## src/rtl/abc_input_conditioner_pkg.sv

```systemverilog
// Shared types and constants for the ABC switch input conditioner.
package abc_pkg;

    // Per-bit debounce FSM: STABLE when synchronised input matches the output,
    // PENDING while a differing level is being timed.
    typedef enum logic {
        STABLE  = 1'b0,
        PENDING = 1'b1
    } db_state_e;

    localparam int DEFAULT_DEBOUNCE_CYCLES = 50000;

endpackage : abc_pkg

```

## src/rtl/abc_input_conditioner_debounce_bit.sv

```systemverilog
// One switch bit: two-flop synchroniser, debounce counter and STABLE/PENDING FSM.
//
//   state   | meaning
//   --------+-----------------------------------------------------------
//   STABLE  | synchronised input equals the output, counter held at 0
//   PENDING | synchronised input differs, counter timing the new level
module debounce_bit
    import abc_pkg::*;
#(
    parameter int DEBOUNCE_CYCLES = DEFAULT_DEBOUNCE_CYCLES
) (
    input  logic clk,
    input  logic n_reset,
    input  logic sw_i,
    output logic out_o,
    output logic update_o
);

    localparam int CNT_W = $clog2(DEBOUNCE_CYCLES) + 1;
    localparam logic [CNT_W-1:0] CNT_LAST = CNT_W'(DEBOUNCE_CYCLES - 1);

    logic             sync1_q;
    logic             sync2_q;
    logic [CNT_W-1:0] cnt_q;
    logic [CNT_W-1:0] cnt_d;
    db_state_e        state_q;
    db_state_e        state_d;
    logic             out_q;
    logic             out_d;
    logic             update;

    // Synchroniser, counter, FSM and output registers.
    always_ff @(posedge clk or negedge n_reset) begin
        if (!n_reset) begin
            sync1_q <= 1'b0;
            sync2_q <= 1'b0;
            cnt_q   <= '0;
            state_q <= STABLE;
            out_q   <= 1'b0;
        end else begin
            sync1_q <= sw_i;
            sync2_q <= sync1_q;
            cnt_q   <= cnt_d;
            state_q <= state_d;
            out_q   <= out_d;
        end
    end

    // Next-state: time a differing level, drop it on a bounce, commit at terminal count.
    always_comb begin
        cnt_d   = '0;
        state_d = STABLE;
        out_d   = out_q;
        update  = 1'b0;
        if (sync2_q != out_q) begin
            // Terminal count also covers DEBOUNCE_CYCLES == 1, where the first
            // differing clock commits straight from STABLE.
            if (cnt_q == CNT_LAST) begin
                out_d  = sync2_q;
                update = 1'b1;
            end else begin
                state_d = PENDING;
                cnt_d   = (state_q == STABLE) ? CNT_W'(1) : cnt_q + CNT_W'(1);
            end
        end
    end

    assign out_o    = out_q;
    assign update_o = update;

endmodule : debounce_bit

```

## src/rtl/abc_input_conditioner.sv

```systemverilog
// Debounces the three raw switch levels into A, B, C and flags any change.
module abc_input_conditioner
    import abc_pkg::*;
#(
    parameter int DEBOUNCE_CYCLES = DEFAULT_DEBOUNCE_CYCLES
) (
    input  logic       clk,
    input  logic       n_reset,
    input  logic [2:0] sw,
    output logic       A,
    output logic       B,
    output logic       C,
    output logic       abc_changed
);

    logic [2:0] deb;
    logic [2:0] upd;
    logic       abc_changed_q;
    logic       abc_changed_d;

    for (genvar i = 0; i < 3; i++) begin : g_bit
        debounce_bit #(
            .DEBOUNCE_CYCLES(DEBOUNCE_CYCLES)
        ) u_debounce_bit (
            .clk     (clk),
            .n_reset (n_reset),
            .sw_i    (sw[i]),
            .out_o   (deb[i]),
            .update_o(upd[i])
        );
    end

    // Any bit committing at this edge raises the change flag at the same edge.
    always_comb begin
        abc_changed_d = |upd;
    end

    // Change-flag register.
    always_ff @(posedge clk or negedge n_reset) begin
        if (!n_reset) begin
            abc_changed_q <= 1'b0;
        end else begin
            abc_changed_q <= abc_changed_d;
        end
    end

    assign A           = deb[2];
    assign B           = deb[1];
    assign C           = deb[0];
    assign abc_changed = abc_changed_q;

endmodule : abc_input_conditioner

```

## config.mk

```make
export PLATFORM = ihp-sg13g2
export DESIGN_NAME = abc_input_conditioner
export DESIGN_NICKNAME = d
export VERILOG_FILES = /design/src/rtl/abc_input_conditioner_pkg.sv /design/src/rtl/abc_input_conditioner_debounce_bit.sv /design/src/rtl/abc_input_conditioner.sv
export SDC_FILE = /design/constraint.sdc
export NUM_CORES = 1
export LEC_CHECK = 0
export BUFFER_PORTS_ARGS = -buffer_cell sg13g2_buf_2
export CORE_MARGIN = 22
export CORE_UTILIZATION = 45
export DETAILED_ROUTE_END_ITERATION = 7
export GPL_ROUTABILITY_DRIVEN = 1
export HOLD_SLACK_MARGIN = 0.08
export PLACE_DENSITY_LB_ADDON = 0.2
export SYNTH_ARGS = -nofsm -noshare
export SYNTH_HDL_FRONTEND = slang
export SYNTH_HIERARCHICAL = 1
export SYNTH_SLANG_ARGS = --single-unit
```

## constraint.sdc

```tcl
create_clock -name clk -period 1.86 [get_ports clk]
set_input_delay 0 -clock clk [delete_from_list [all_inputs] [get_ports clk]]
set_output_delay 0 -clock clk [all_outputs]
set_load 0.005 [all_outputs]
```

== After elaboration in Yosys (flattened, before gate mapping) ==
Index checks and enable logic that the tools add are counted.

* $add $sub $neg: 3
* Equal/unequal tests: 6
* Muxes and demuxes: 21
* Reduce and logical (&&, ||, !) cells: 4

{| class="wikitable"
|+ Operators with widths
! kind !! number
|-
| 2-to-1 mux 17 bit || 9
|-
| adder 17 x 1 -> 17 bit (second input constant) || 3
|-
| equality test 17 x 16 -> 1 bit (second input constant) || 3
|-
| 2-to-1 mux 1 bit || 12
|-
| AND reduction 2 bit || 3
|-
| inequality test 1 bit || 3
|-
| OR reduction 3 bit || 1
|}

* Flip-flop bits (word level): 64
* Bits of input ports: 5
* Output and inout bits: 4
* Word-level logic and storage cells: 50

== Longest topological paths before layout ==
Gate-level depths: netlist of run 1.

* Depth in word-level cells: 4
* Gate-level depth with buffers: 5
* Depth with buffers taken out: 4

== Modules after synthesis ==
The synthesis of run 1 kept the hierarchy.

{| class="wikitable"
|+ Modules (own cells, without submodules)
! module !! instances !! cells each !! area an instance (um2) !! sequential area each (um2)
|-
| debounce_bit || 3 || 98 || 1,814.4 || 1,028.8
|-
| abc_input_conditioner || 1 || 2 || 61.7 || 49.0
|}

== Worst setup path after synthesis of run 1 ==
OpenSTA, ideal clock, no wires.

* Path type: flip-flop to flip-flop
* Start point: register g_bit[0].u_debounce_bit.cnt_q[0]
* End point: register g_bit[0].u_debounce_bit.cnt_q[14]
* Library setup time: 129 ps
* Data arrival time: 872 ps
* Data required time: 1,731 ps
* Slack: 859 ps
* Stages on the path, launching flop included: 5
* Buffers on the path: 0
* Clock period less this slack: 1,001 ps
* Cell sequence: dfrbpq_1 and4_2 nand3_1 o21ai_1 nor2_1

* Longest elaborated chain between the ends: 4
* Elaborated cells on any way between the ends: 5
* Classes of those cells: add/sub (1); eq/ne (1); mux (3)

{| class="wikitable"
|+ Ends and longest elaborated chain
! element !! RTL line !! text
|-
| start, declared || abc_input_conditioner_debounce_bit.sv:24 || <nowiki>logic [CNT_W-1:0] cnt_q;</nowiki>
|-
| start signal, assigned || abc_input_conditioner_debounce_bit.sv:43 || <nowiki>cnt_q <= cnt_d;</nowiki>
|-
| adder 17 x 1 -> 17 bit || abc_input_conditioner_debounce_bit.sv:63 || <nowiki>cnt_d = (state_q == STABLE) ? CNT_W'(1) : cnt_q + CNT_W'(1);</nowiki>
|-
| 2-to-1 mux 17 bit || abc_input_conditioner_debounce_bit.sv:63 ||
|-
| 2-to-1 mux 17 bit (*) || abc_input_conditioner_debounce_bit.sv:58 || <nowiki>if (cnt_q == CNT_LAST) begin</nowiki>
|-
| 2-to-1 mux 17 bit (*) || abc_input_conditioner_debounce_bit.sv:55 || <nowiki>if (sync2_q != out_q) begin</nowiki>
|-
| net g_bit[0].u_debounce_bit.cnt_d[14] || abc_input_conditioner_debounce_bit.sv:25 || <nowiki>logic [CNT_W-1:0] cnt_d;</nowiki>
|}

The timed path passes the listed nets; every way through them passes the cells marked *.
A chain may end at the register's enable or synchronous reset.

== Worst setup path after layout of run 1 ==
* Start point: register g_bit[1].u_debounce_bit.cnt_q[0]
* End point: register g_bit[1].u_debounce_bit.cnt_q[13]

* Longest elaborated chain between the ends: 4
* Elaborated cells on any way between the ends: 5
* Classes of those cells: add/sub (1); eq/ne (1); mux (3)

{| class="wikitable"
|+ Ends and longest elaborated chain
! element !! RTL line
|-
| start, declared || abc_input_conditioner_debounce_bit.sv:24
|-
| start signal, assigned || abc_input_conditioner_debounce_bit.sv:43
|-
| adder 17 x 1 -> 17 bit || abc_input_conditioner_debounce_bit.sv:63
|-
| 2-to-1 mux 17 bit || abc_input_conditioner_debounce_bit.sv:63
|-
| 2-to-1 mux 17 bit (*) || abc_input_conditioner_debounce_bit.sv:58
|-
| 2-to-1 mux 17 bit (*) || abc_input_conditioner_debounce_bit.sv:55
|-
| net g_bit[1].u_debounce_bit.cnt_d[13] || abc_input_conditioner_debounce_bit.sv:25
|}

Marks and branches as above.

==> results.yml, run 1 <==
synthesis:
  netlist_area_um2: 5500
  synth_compound_area_frac: 0.0316
  avgSynthCellArea_um2: 18.6
  synth_mux_area_frac: 0.0198
  synth_comb_area_leader: "simple AND/OR/NAND/NOR gates"
  synth_nets: 301
  ys.flop_type: "dfrbpq_1"
  yosysTopAreaCellShare: 0.570
  yosysWarnings: 6
  synth.area.top_cells: "dfrbpq_1 (57%), xnor2_1 (7.9%), nor2_1 (6.7%), xor2_1 (4.0%), nand4_1 (3.6%)"
  post_synth_inst_count: 296
  ys_seq_elements: 64
  seq_area_frac_synth: 0.570
  netlist.top_cell.by_area: "dfrbpq_1"
  synth_xor_area_frac: 0.119
  yosysUniqueCellTypes: 21
  synthSimpleGateAreaFrac: 0.241
job:
  cap_violations: 0
die:
  die_w_um: 155
  die_h_um: 155
  num_tap_cells: 0
  row_count: 29
  core-area_um2: 12100
  start_util: 0.455
  pin_count: 9
  die-area_um2: 23900
clocking:
  htree_levels: 4
  cts_sinks: 64
  clockBufferDepth: 2
  cts.reportedPaths.clkPinSlew_ns: 0.03
  ctsResizeCount: 0
  clockRootBuffer: "buf_4"
  clock_latency_ns: 0.33
  cts_tree: "done"
  cts_buffers: 17
critical_path:
  reg2reg_from: "g_bit[1].u_debounce_bit/cnt_q[0]"
  crit_start: "g_bit[1].u_debounce_bit/cnt_q[0]"
  critPathCaptureType: "flop"
  arrival_ns: 1.51
  critical_path_class: "reg -> reg"
  crit_path_max_fanout: 7
  start_kind: "flop"
  required_ns: 2.07
timing:
  drv_slew: 0
  period_share: 0.697
  worst_pin_slew_ns: 0.375
  tns_ns: 0
  hold_viol_final: 0
  max_freq_mhz: 771
  period_minus_slack_ns: 1.30
  rsz0062_at_grt: "false"
  slew_headroom: 0.850
  drv_fanout: 1
  clock-skew-final_ns: 0.00238
  whs_ns: 0.135
  fin_ws_ns: 0.564
  setup-violations-final: 0
grt:
  busiest_layer: "Metal2"
  grtUsagemetal3: 0.0736
  grt_use_total: 0.0465
  grt-ovfl-total: 0
  grt_pass1_vias: 2177
  grt_pass1_wl_um: 12400
  antenna_found_initial: 0
  gr-usage-metal4: 0
  grt.metal2_usage: 0.118
  grt_max_degree: 17
layout:
  final_cells: 335
  multi_input_area_um2: 2260
  num-fill-cells: 663
  diodes: 0
  drive_gt1_frac: 0.0925
  area_delta_synth_final_pct: 10.5
  fin_nets: 342
  seqCellArea_um2: 3140
outcome:
  status: "finished, violations left"
  failed_checks: "max-fanout violations"
place:
  gp_congestion: 0.478
  place_inst: 314
  place_ws_ns: 0.571
  dp_hpwl_um: 5570
  portBuffers: 8
power_and_ir_drop:
  p_int_mw: 2.54
  seq_power_share: 0.637
  leakagePower_nw: 409
  finalPower_mw: 2.95
  sw_frac_of_total: 0.141
  power.switching_mw: 0.415
  clockPowerShare: 0.344
  power_density_nw_per_um2: 485
  comb_power_share: 0.019
  vdd_drop_max_mv: 3.66
routing:
  wl_metal4_um: 56
  drt-metal2-wl_um: 4060
  drt_iter0_drc: 89
  post_drt_wl_per_cell_um: 22.5
  drc: 0
  num_vias: 2100
  routed-wl-metal3_um: 3420
  vias_per_cell: 6.27
  finalWirelength_um: 7540
  first_pass_iters: 4
  ant_nets: 0
min_path:
  worstHoldStart: "sw[2]"
  hold_path_class: "in -> reg"
[repair_timing]
item,CTS,global route
setup buffers,0,0
hold endpoints to repair,9,0
hold buffers,4,0
[critical path, cell delays in order (launching register included)]
cell and delay [ns]:
dfrbpq_1 0.24, nand4_1 0.35, nor4_1 0.32, nand2_1 0.12, mux2_1 0.15
[placed cells by master (no fill, tap or decap), drive strengths merged]
| master | n |
|---|---|
| inv | 12 |
| a21o | 3 |
| nor2b | 3 |
| nand4 | 18 |
| buf | 38 |
| dlygate4sd3 | 4 |
| nor4 | 9 |
| xor2 | 15 |
| nand3 | 18 |
| nor2 | 51 |
| nand2 | 18 |
| mux2 | 6 |
| dfrbpq | 64 |
| and4 | 3 |
| nand2b | 3 |
| a21oi | 9 |
| xnor2 | 30 |
| nor3 | 15 |
| o21ai | 6 |
| and2 | 9 |
| or3 | 1 |
[sequential cells by signal, indices dropped and copies added, names as in the netlist]
register and flops:
abc_changed 1, g_bit.u_debounce_bit/cnt_q 51, g_bit.u_debounce_bit/out_o 3, g_bit.u_debounce_bit/state_q 3, g_bit.u_debounce_bit/sync1_q 3, g_bit.u_debounce_bit/sync2_q 3
[worst paths after layout]
path                                                endpoint  slack [ns]  cells after the start
setup / recovery           g_bit[1].u_debounce_bit/cnt_q[13]        0.56                      4
hold / removal               g_bit[2].u_debounce_bit/sync1_q        0.13                      2
setup reg to reg           g_bit[1].u_debounce_bit/cnt_q[13]        0.56                      4
hold reg to reg              g_bit[2].u_debounce_bit/sync2_q        0.19                      0
max in group asynchronous  g_bit[1].u_debounce_bit/cnt_q[13]        1.08                      4
min in group asynchronous    g_bit[2].u_debounce_bit/sync1_q        0.25                      2
[logic make-up after synthesis]
family                    count (synthesis)
xor gates and xnor gates                 45
muxes                                     6
AOI/OAI and AO/OA                        18
buffers and inverters                    15
DFF                                      64
and+or+nand+nor                         148
[layout make-up]
class,instances,share of cell area
timing repair buffer,25,0.0382
inverter,12,0.0107
clock buffer,17,0.0644
sequential,64,0.515
multi-input combinational,217,0.371
[power by group through the flow]
stage	Clock, mW	Combinational, mW	Sequential, mW
2_1_floorplan	0	0.0204	1.90
3_3_place_gp	0	0.0519	1.90
3_5_place_dp	0	0.0521	1.90
4_1_cts	1.04	0.0576	1.88
5_1_grt	1.09	0.0632	1.88
6_report	1.01	0.0559	1.88
[Yosys cell counts (6+ instances only)]
library cell   n
nand3_1       18
inv_1         12
dfrbpq_1      64
o21ai_1        6
xor2_1        15
nor3_1        15
xnor2_1       30
nor4_1         6
nand2_1       18
and2_1         9
a21oi_1        9
mux2_1         6
nor2_1        51
nand4_1       18
[routing by layer]
| metal | vias to the layer above | share of wire |
|---|---|---|
| Metal4 | 0 | 0.0074 |
| Metal3 | 15 | 0.45 |
| Metal5 | - | 0 |
| Metal1 | 1138 | - |
| Metal2 | 947 | 0.54 |
[per-stage QoR]
stage           util  area [µm²]
2_1_floorplan      -        5500
3_3_place_gp   0.465        5630
3_5_place_dp   0.465        5630
4_1_cts        0.503        6090
5_1_grt        0.503        6090
6_report       0.503        6090
No activity file was read; power rests on OpenSTA's default activity.
==> run 2: changes to the inputs <==
- clock period: 1.86 -> 1.25 ns (I/O delays scaled with it)
==> results.yml, run 2 (synthesized netlist as in run 1, its figures left out) <==
critical_path:
  r2r_end: "g_bit[2].u_debounce_bit/cnt_q[16]"
  reg2reg_depth: 4
  crit_path_max_fanout: 5
  critPathCaptureType: "flop"
  crit_start: "g_bit[2].u_debounce_bit/cnt_q[1]"
  reg2reg_from: "g_bit[2].u_debounce_bit/cnt_q[1]"
  arrival_ns: 1.36
  cpMostUsedCell: "nand4_1"
  critical_path_class: "reg -> reg"
  reg2reg_slack_ns: 0.1
  cp_cell_sequence: "nand4_1 > nor4_2 > nand4_1 > nand2b_1"
  start_kind: "flop"
  slowest_delay_ns: 0.33
  required_ns: 1.45
  worstSetupEndpoint: "g_bit[2].u_debounce_bit/cnt_q[16]"
  cp_slowest_cell: "nor4_2"
routing:
  first_pass_iters: 4
  finalWirelength_um: 7820
  ant_nets: 0
  vias_per_cell: 6.11
  num_vias: 2109
  drc: 0
  drt_iter0_drc: 111
  post_drt_wl_per_cell_um: 22.7
timing:
  tns_ns: 0
  setup-violations-final: 0
  drv_slew: 0
  fin_ws_ns: 0.0981
  period_share: 0.922
  clock-skew-final_ns: 0.00348
  drv_fanout: 1
  rsz0062_at_grt: "false"
  max_freq_mhz: 868
  period_minus_slack_ns: 1.15
  hold_viol_final: 0
  worst_pin_slew_ns: 0.296
  slew_headroom: 0.882
power_and_ir_drop:
  vdd_drop_max_mv: 5.81
  finalPower_mw: 4.40
  leakagePower_nw: 395
  power_density_nw_per_um2: 713
clocking:
  cts.reportedPaths.clkPinSlew_ns: 0.03
  cts_tree: "done"
  clockRootBuffer: "buf_4"
  htree_levels: 4
  cts_buffers: 17
  clock_latency_ns: 0.32
  ctsResizeCount: 0
  cts_sinks: 64
  clockBufferDepth: 2
layout:
  fin_nets: 352
  diodes: 0
  area_delta_synth_final_pct: 12.1
  largest_register_ff_count: 51
  num-fill-cells: 692
  drive_gt1_frac: 0.0986
  final_cells: 345
  final_cell_mix: "dfrbpq_1 (64), nor2_1 (51), xnor2_1 (30)"
  final_common_cell: "dfrbpq_1"
  top_register: "g_bit.u_debounce_bit/cnt_q"
min_path:
  worstHoldStart: "sw[2]"
  hold_path_class: "in -> reg"
  hold_depth: 2
place:
  place_ws_ns: 0.0543
  dp_hpwl_um: 5770
  portBuffers: 8
  place_inst: 323
  gp_congestion: 0.482
grt:
  grt_pass1_wl_um: 12900
  grt_max_degree: 17
  grt_pass1_vias: 2217
  antenna_found_initial: 0
  grt_use_total: 0.0472
  grt-ovfl-total: 0
job:
  cap_violations: 0
die:
  die_h_um: 155
  pin_count: 9
  row_count: 29
  core-area_um2: 12100
  start_util: 0.455
  num_tap_cells: 0
  die-area_um2: 23900
  die_w_um: 155
outcome:
  failed_checks: "max-fanout violations"
  status: "finished, violations left"
[run 2: final cells by class]
type,count,area (µm²),share of cell area
clock buffers,17,392,0.0635
inverters,12,65.3,0.0106
flip-flops and latches,64,3140,0.508
repair buffers,35,316,0.0512
multi-input cells,217,2260,0.366
[run 2: power breakdown]
group / total, mW / internal (mW) / switching [mW]
registers: 2.80 / 2.79 / 0.0164
clock network: 1.51 / 0.961 / 0.545
logic: 0.0896 / 0.0337 / 0.0558
total: 4.40 / 3.78 / 0.617
[run 2: worst max-delay path, delay by kind of cell (launching register included)]
kind	cells	cell delay, ns
simple gates	4	0.81
flops	1	0.23
[run 2: worst min-delay path by stage]
stage	endpoint
final	g_bit[2].u_debounce_bit/sync1_q
after global routing	g_bit[2].u_debounce_bit/sync1_q
after CTS	g_bit[2].u_debounce_bit/sync1_q
after detailed placement	g_bit[2].u_debounce_bit/sync1_q
after global placement	g_bit[2].u_debounce_bit/sync1_q
after floorplan	g_bit[0].u_debounce_bit/sync1_q
[run 2: metrics by stage]
step | hold slack [ns] | util | cell area (µm²)
finish | 0.139 | 0.510 | 6170
global route | 0.110 | 0.510 | 6170
CTS | 0.130 | 0.509 | 6160
detailed placement | 0.0927 | 0.471 | 5700
global placement | 0.0928 | 0.471 | 5700
floorplan | 0.0322 | - | 5500
[run 2: what timing repair did]
item,4_1_cts,5_1_grt
setup buffers,0,1
hold endpoints to repair,15,0
hold buffers,4,0
setup endpoints to repair,0,6
[run 2: per-layer routing]
layer   global-route usage  vias to the layer above  wire length [µm]
Metal5                   0                        -                 0
Metal3              0.0728                       14              3290
Metal2               0.122                      933              4500
Metal1                   -                     1162                 -
Metal4                   0                        0                33
==> run 3: changes to the inputs <==
- CORE_UTILIZATION: 45 -> 60
- GPL_ROUTABILITY_DRIVEN: 1 -> not set
- SYNTH_HIERARCHICAL: 1 -> not set
==> results.yml, run 3 <==
critical_path:
  required_ns: 1.46
  cp_slowest_cell: "nor4_1"
  worst-path-buf-inv: 2
  cp_cell_sequence: "nand4_1 > buf_1 > buf_2 > nor4_1 > or3_1"
  critical_path_class: "reg -> reg"
  critPathCaptureType: "flop"
  arrival_ns: 1.33
  slowest_delay_ns: 0.23
  crit_path_max_fanout: 6
  cp_top_family: "simple AND/OR/NAND/NOR gates"
  start_kind: "flop"
clocking:
  clockRootBuffer: "buf_4"
  cts_sinks: 64
  cts.reportedPaths.clkPinSlew_ns: 0.03
  cts_tree: "done"
  clock_latency_ns: 0.33
  htree_levels: 4
  cts_buffers: 17
  clockBufferDepth: 2
timing:
  setup-violations-final: 0
  whs_ns: 0.139
  hold_viol_final: 0
  slew_headroom: 0.908
  period_minus_slack_ns: 1.13
  drv_slew: 0
  rsz0062_at_grt: "false"
  max_freq_mhz: 887
  clock-skew-final_ns: 0.00340
  period_share: 0.902
  tns_ns: 0
  worst_pin_slew_ns: 0.232
  drv_fanout: 1
  fin_ws_ns: 0.123
grt:
  antenna_found_initial: 0
  grt_max_degree: 17
  grt_pass1_wl_um: 12400
  grt_use_total: 0.0566
  grt-ovfl-total: 0
  grt_pass1_vias: 2248
synthesis:
  seq_area_frac_synth: 0.570
  avgSynthCellArea_um2: 18.5
  synth_nets: 302
  netlist.top_cell.by_area: "dfrbpq_1"
  synth.area.top_cells: "dfrbpq_1 (57%), xnor2_1 (10%), nor2_1 (7.1%), nor4_1 (3.8%), nand3_1 (3.1%)"
  yosysWarnings: 1
  synth.most_common_cell: "dfrbpq_1"
  yosysUniqueCellTypes: 25
  ys_top_cells_by_count: "dfrbpq_1 (64), nor2_1 (54), xnor2_1 (39)"
  ys.flop_type: "dfrbpq_1"
  netlist_area_um2: 5500
  yosysTopAreaCellShare: 0.570
  ys_seq_elements: 64
  post_synth_inst_count: 297
die:
  start_util: 0.609
  num_tap_cells: 0
  die-area_um2: 19500
  die_h_um: 140
  die_w_um: 140
  pin_count: 9
  core-area_um2: 9030
  row_count: 25
routing:
  finalWirelength_um: 7370
  first_pass_iters: 4
  drc: 0
  vias_per_cell: 6.12
  drt_iter0_drc: 149
  post_drt_wl_per_cell_um: 21.1
  ant_nets: 0
  num_vias: 2141
layout:
  num-fill-cells: 419
  final_cell_mix: "dfrbpq_1 (64), nor2_1 (54), xnor2_1 (39)"
  drive_gt1_frac: 0.0943
  fin_nets: 357
  area_delta_synth_final_pct: 13.1
  largest_register_ff_count: 51
  top_register: "g_bit.u_debounce_bit.cnt_q"
  multi_input_area_um2: 2230
  seqCellArea_um2: 3140
  final_common_cell: "dfrbpq_1"
  diodes: 0
outcome:
  failed_checks: "max-fanout violations"
  status: "finished, violations left"
place:
  portBuffers: 8
  dp_hpwl_um: 5470
  place_ws_ns: 0.124
  gp_congestion: 0.480
power_and_ir_drop:
  power_density_nw_per_um2: 705
  leakagePower_nw: 207
  vdd_drop_max_mv: 6.12
min_path:
  hold_path_class: "in -> reg"
job:
  cap_violations: 0
==> run 3: cell count changes in the layout (fill, tap and decap cells not counted), sizes merged, moves of 4 or more <==
| cell | delta |
|---|---|
| nor4 | +12 |
| buf | +9 |
| xnor2 | +9 |
| a21oi | -6 |
| xor2 | -6 |
| nand4 | -5 |
| and2 | -4 |
| nand2 | -4 |
==> run 3: through the flow <==
stage	power, mW	utilization	cells	instance area, µm²
floorplan	2.86	-	297	5500
global placement	2.91	0.638	329	5760
detailed placement	2.91	0.638	329	5760
CTS	4.41	0.689	350	6220
global route	4.49	0.689	350	6220
finish	4.38	0.689	350	6220
==> run 3: kinds of logic after synthesis <==
family	share of synthesized area
AND/OR/NAND/NOR	0.251
XOR/XNOR	0.127
multiplexers	0.0165
buffers and inverters	0.0238
AO/OA/AOI/OAI	0.0122
flip-flops	0.570
==> run 3: per-layer routing <==
layer	up-vias	track usage	routed length [µm]
Metal4	0	0	42
Metal2	953	0.140	4030
Metal1	1178	-	-
Metal5	-	0	0
Metal3	10	0.0925	3300
==> run 3: what timing repair did <==
| action | 4_1_cts | 5_1_grt |
|---|---|---|
| hold buffers | 4 | 0 |
| gates resized for setup | 0 | 0 |
| setup buffers | 0 | 0 |
| hold endpoints to repair | 14 | 0 |
| endpoints found under the setup margin | 0 | 2 |
==> run 3: cell type report <==
| cell class | instances | area share |
|---|---|---|
| timing repair buffer | 44 | 0.0633 |
| clock buffer | 17 | 0.0630 |
| sequential | 64 | 0.504 |
| multi-input combinational | 213 | 0.359 |
| inverter | 12 | 0.0105 |
==> run 3: worst paths after layout <==
path,start,to,slack [ns],cells after the start
min,sw[2],g_bit[2].u_debounce_bit.sync1_q,0.14,2
max reg2reg,g_bit[1].u_debounce_bit.cnt_q[1],abc_changed,0.12,5
min in group asynchronous,n_reset,g_bit[1].u_debounce_bit.cnt_q[0],0.30,2
min reg2reg,g_bit[1].u_debounce_bit.sync1_q,g_bit[1].u_debounce_bit.sync2_q,0.19,0
max in group asynchronous,n_reset,g_bit[2].u_debounce_bit.cnt_q[0],0.56,4
max,g_bit[1].u_debounce_bit.cnt_q[1],abc_changed,0.12,5
==> run 3: power by group <==
group          internal (mW)  switching [mW]  total, mW
registers               2.79          0.0151       2.80
logic                 0.0360          0.0539     0.0899
clock network          0.961           0.530       1.49
==> run 3: worst register-to-register path, delay by kind of cell, from the launching register on <==
kind          cells  stage delay (ns)
buf+inv           2             0.30
simple gates      3             0.50
flops             1             0.22
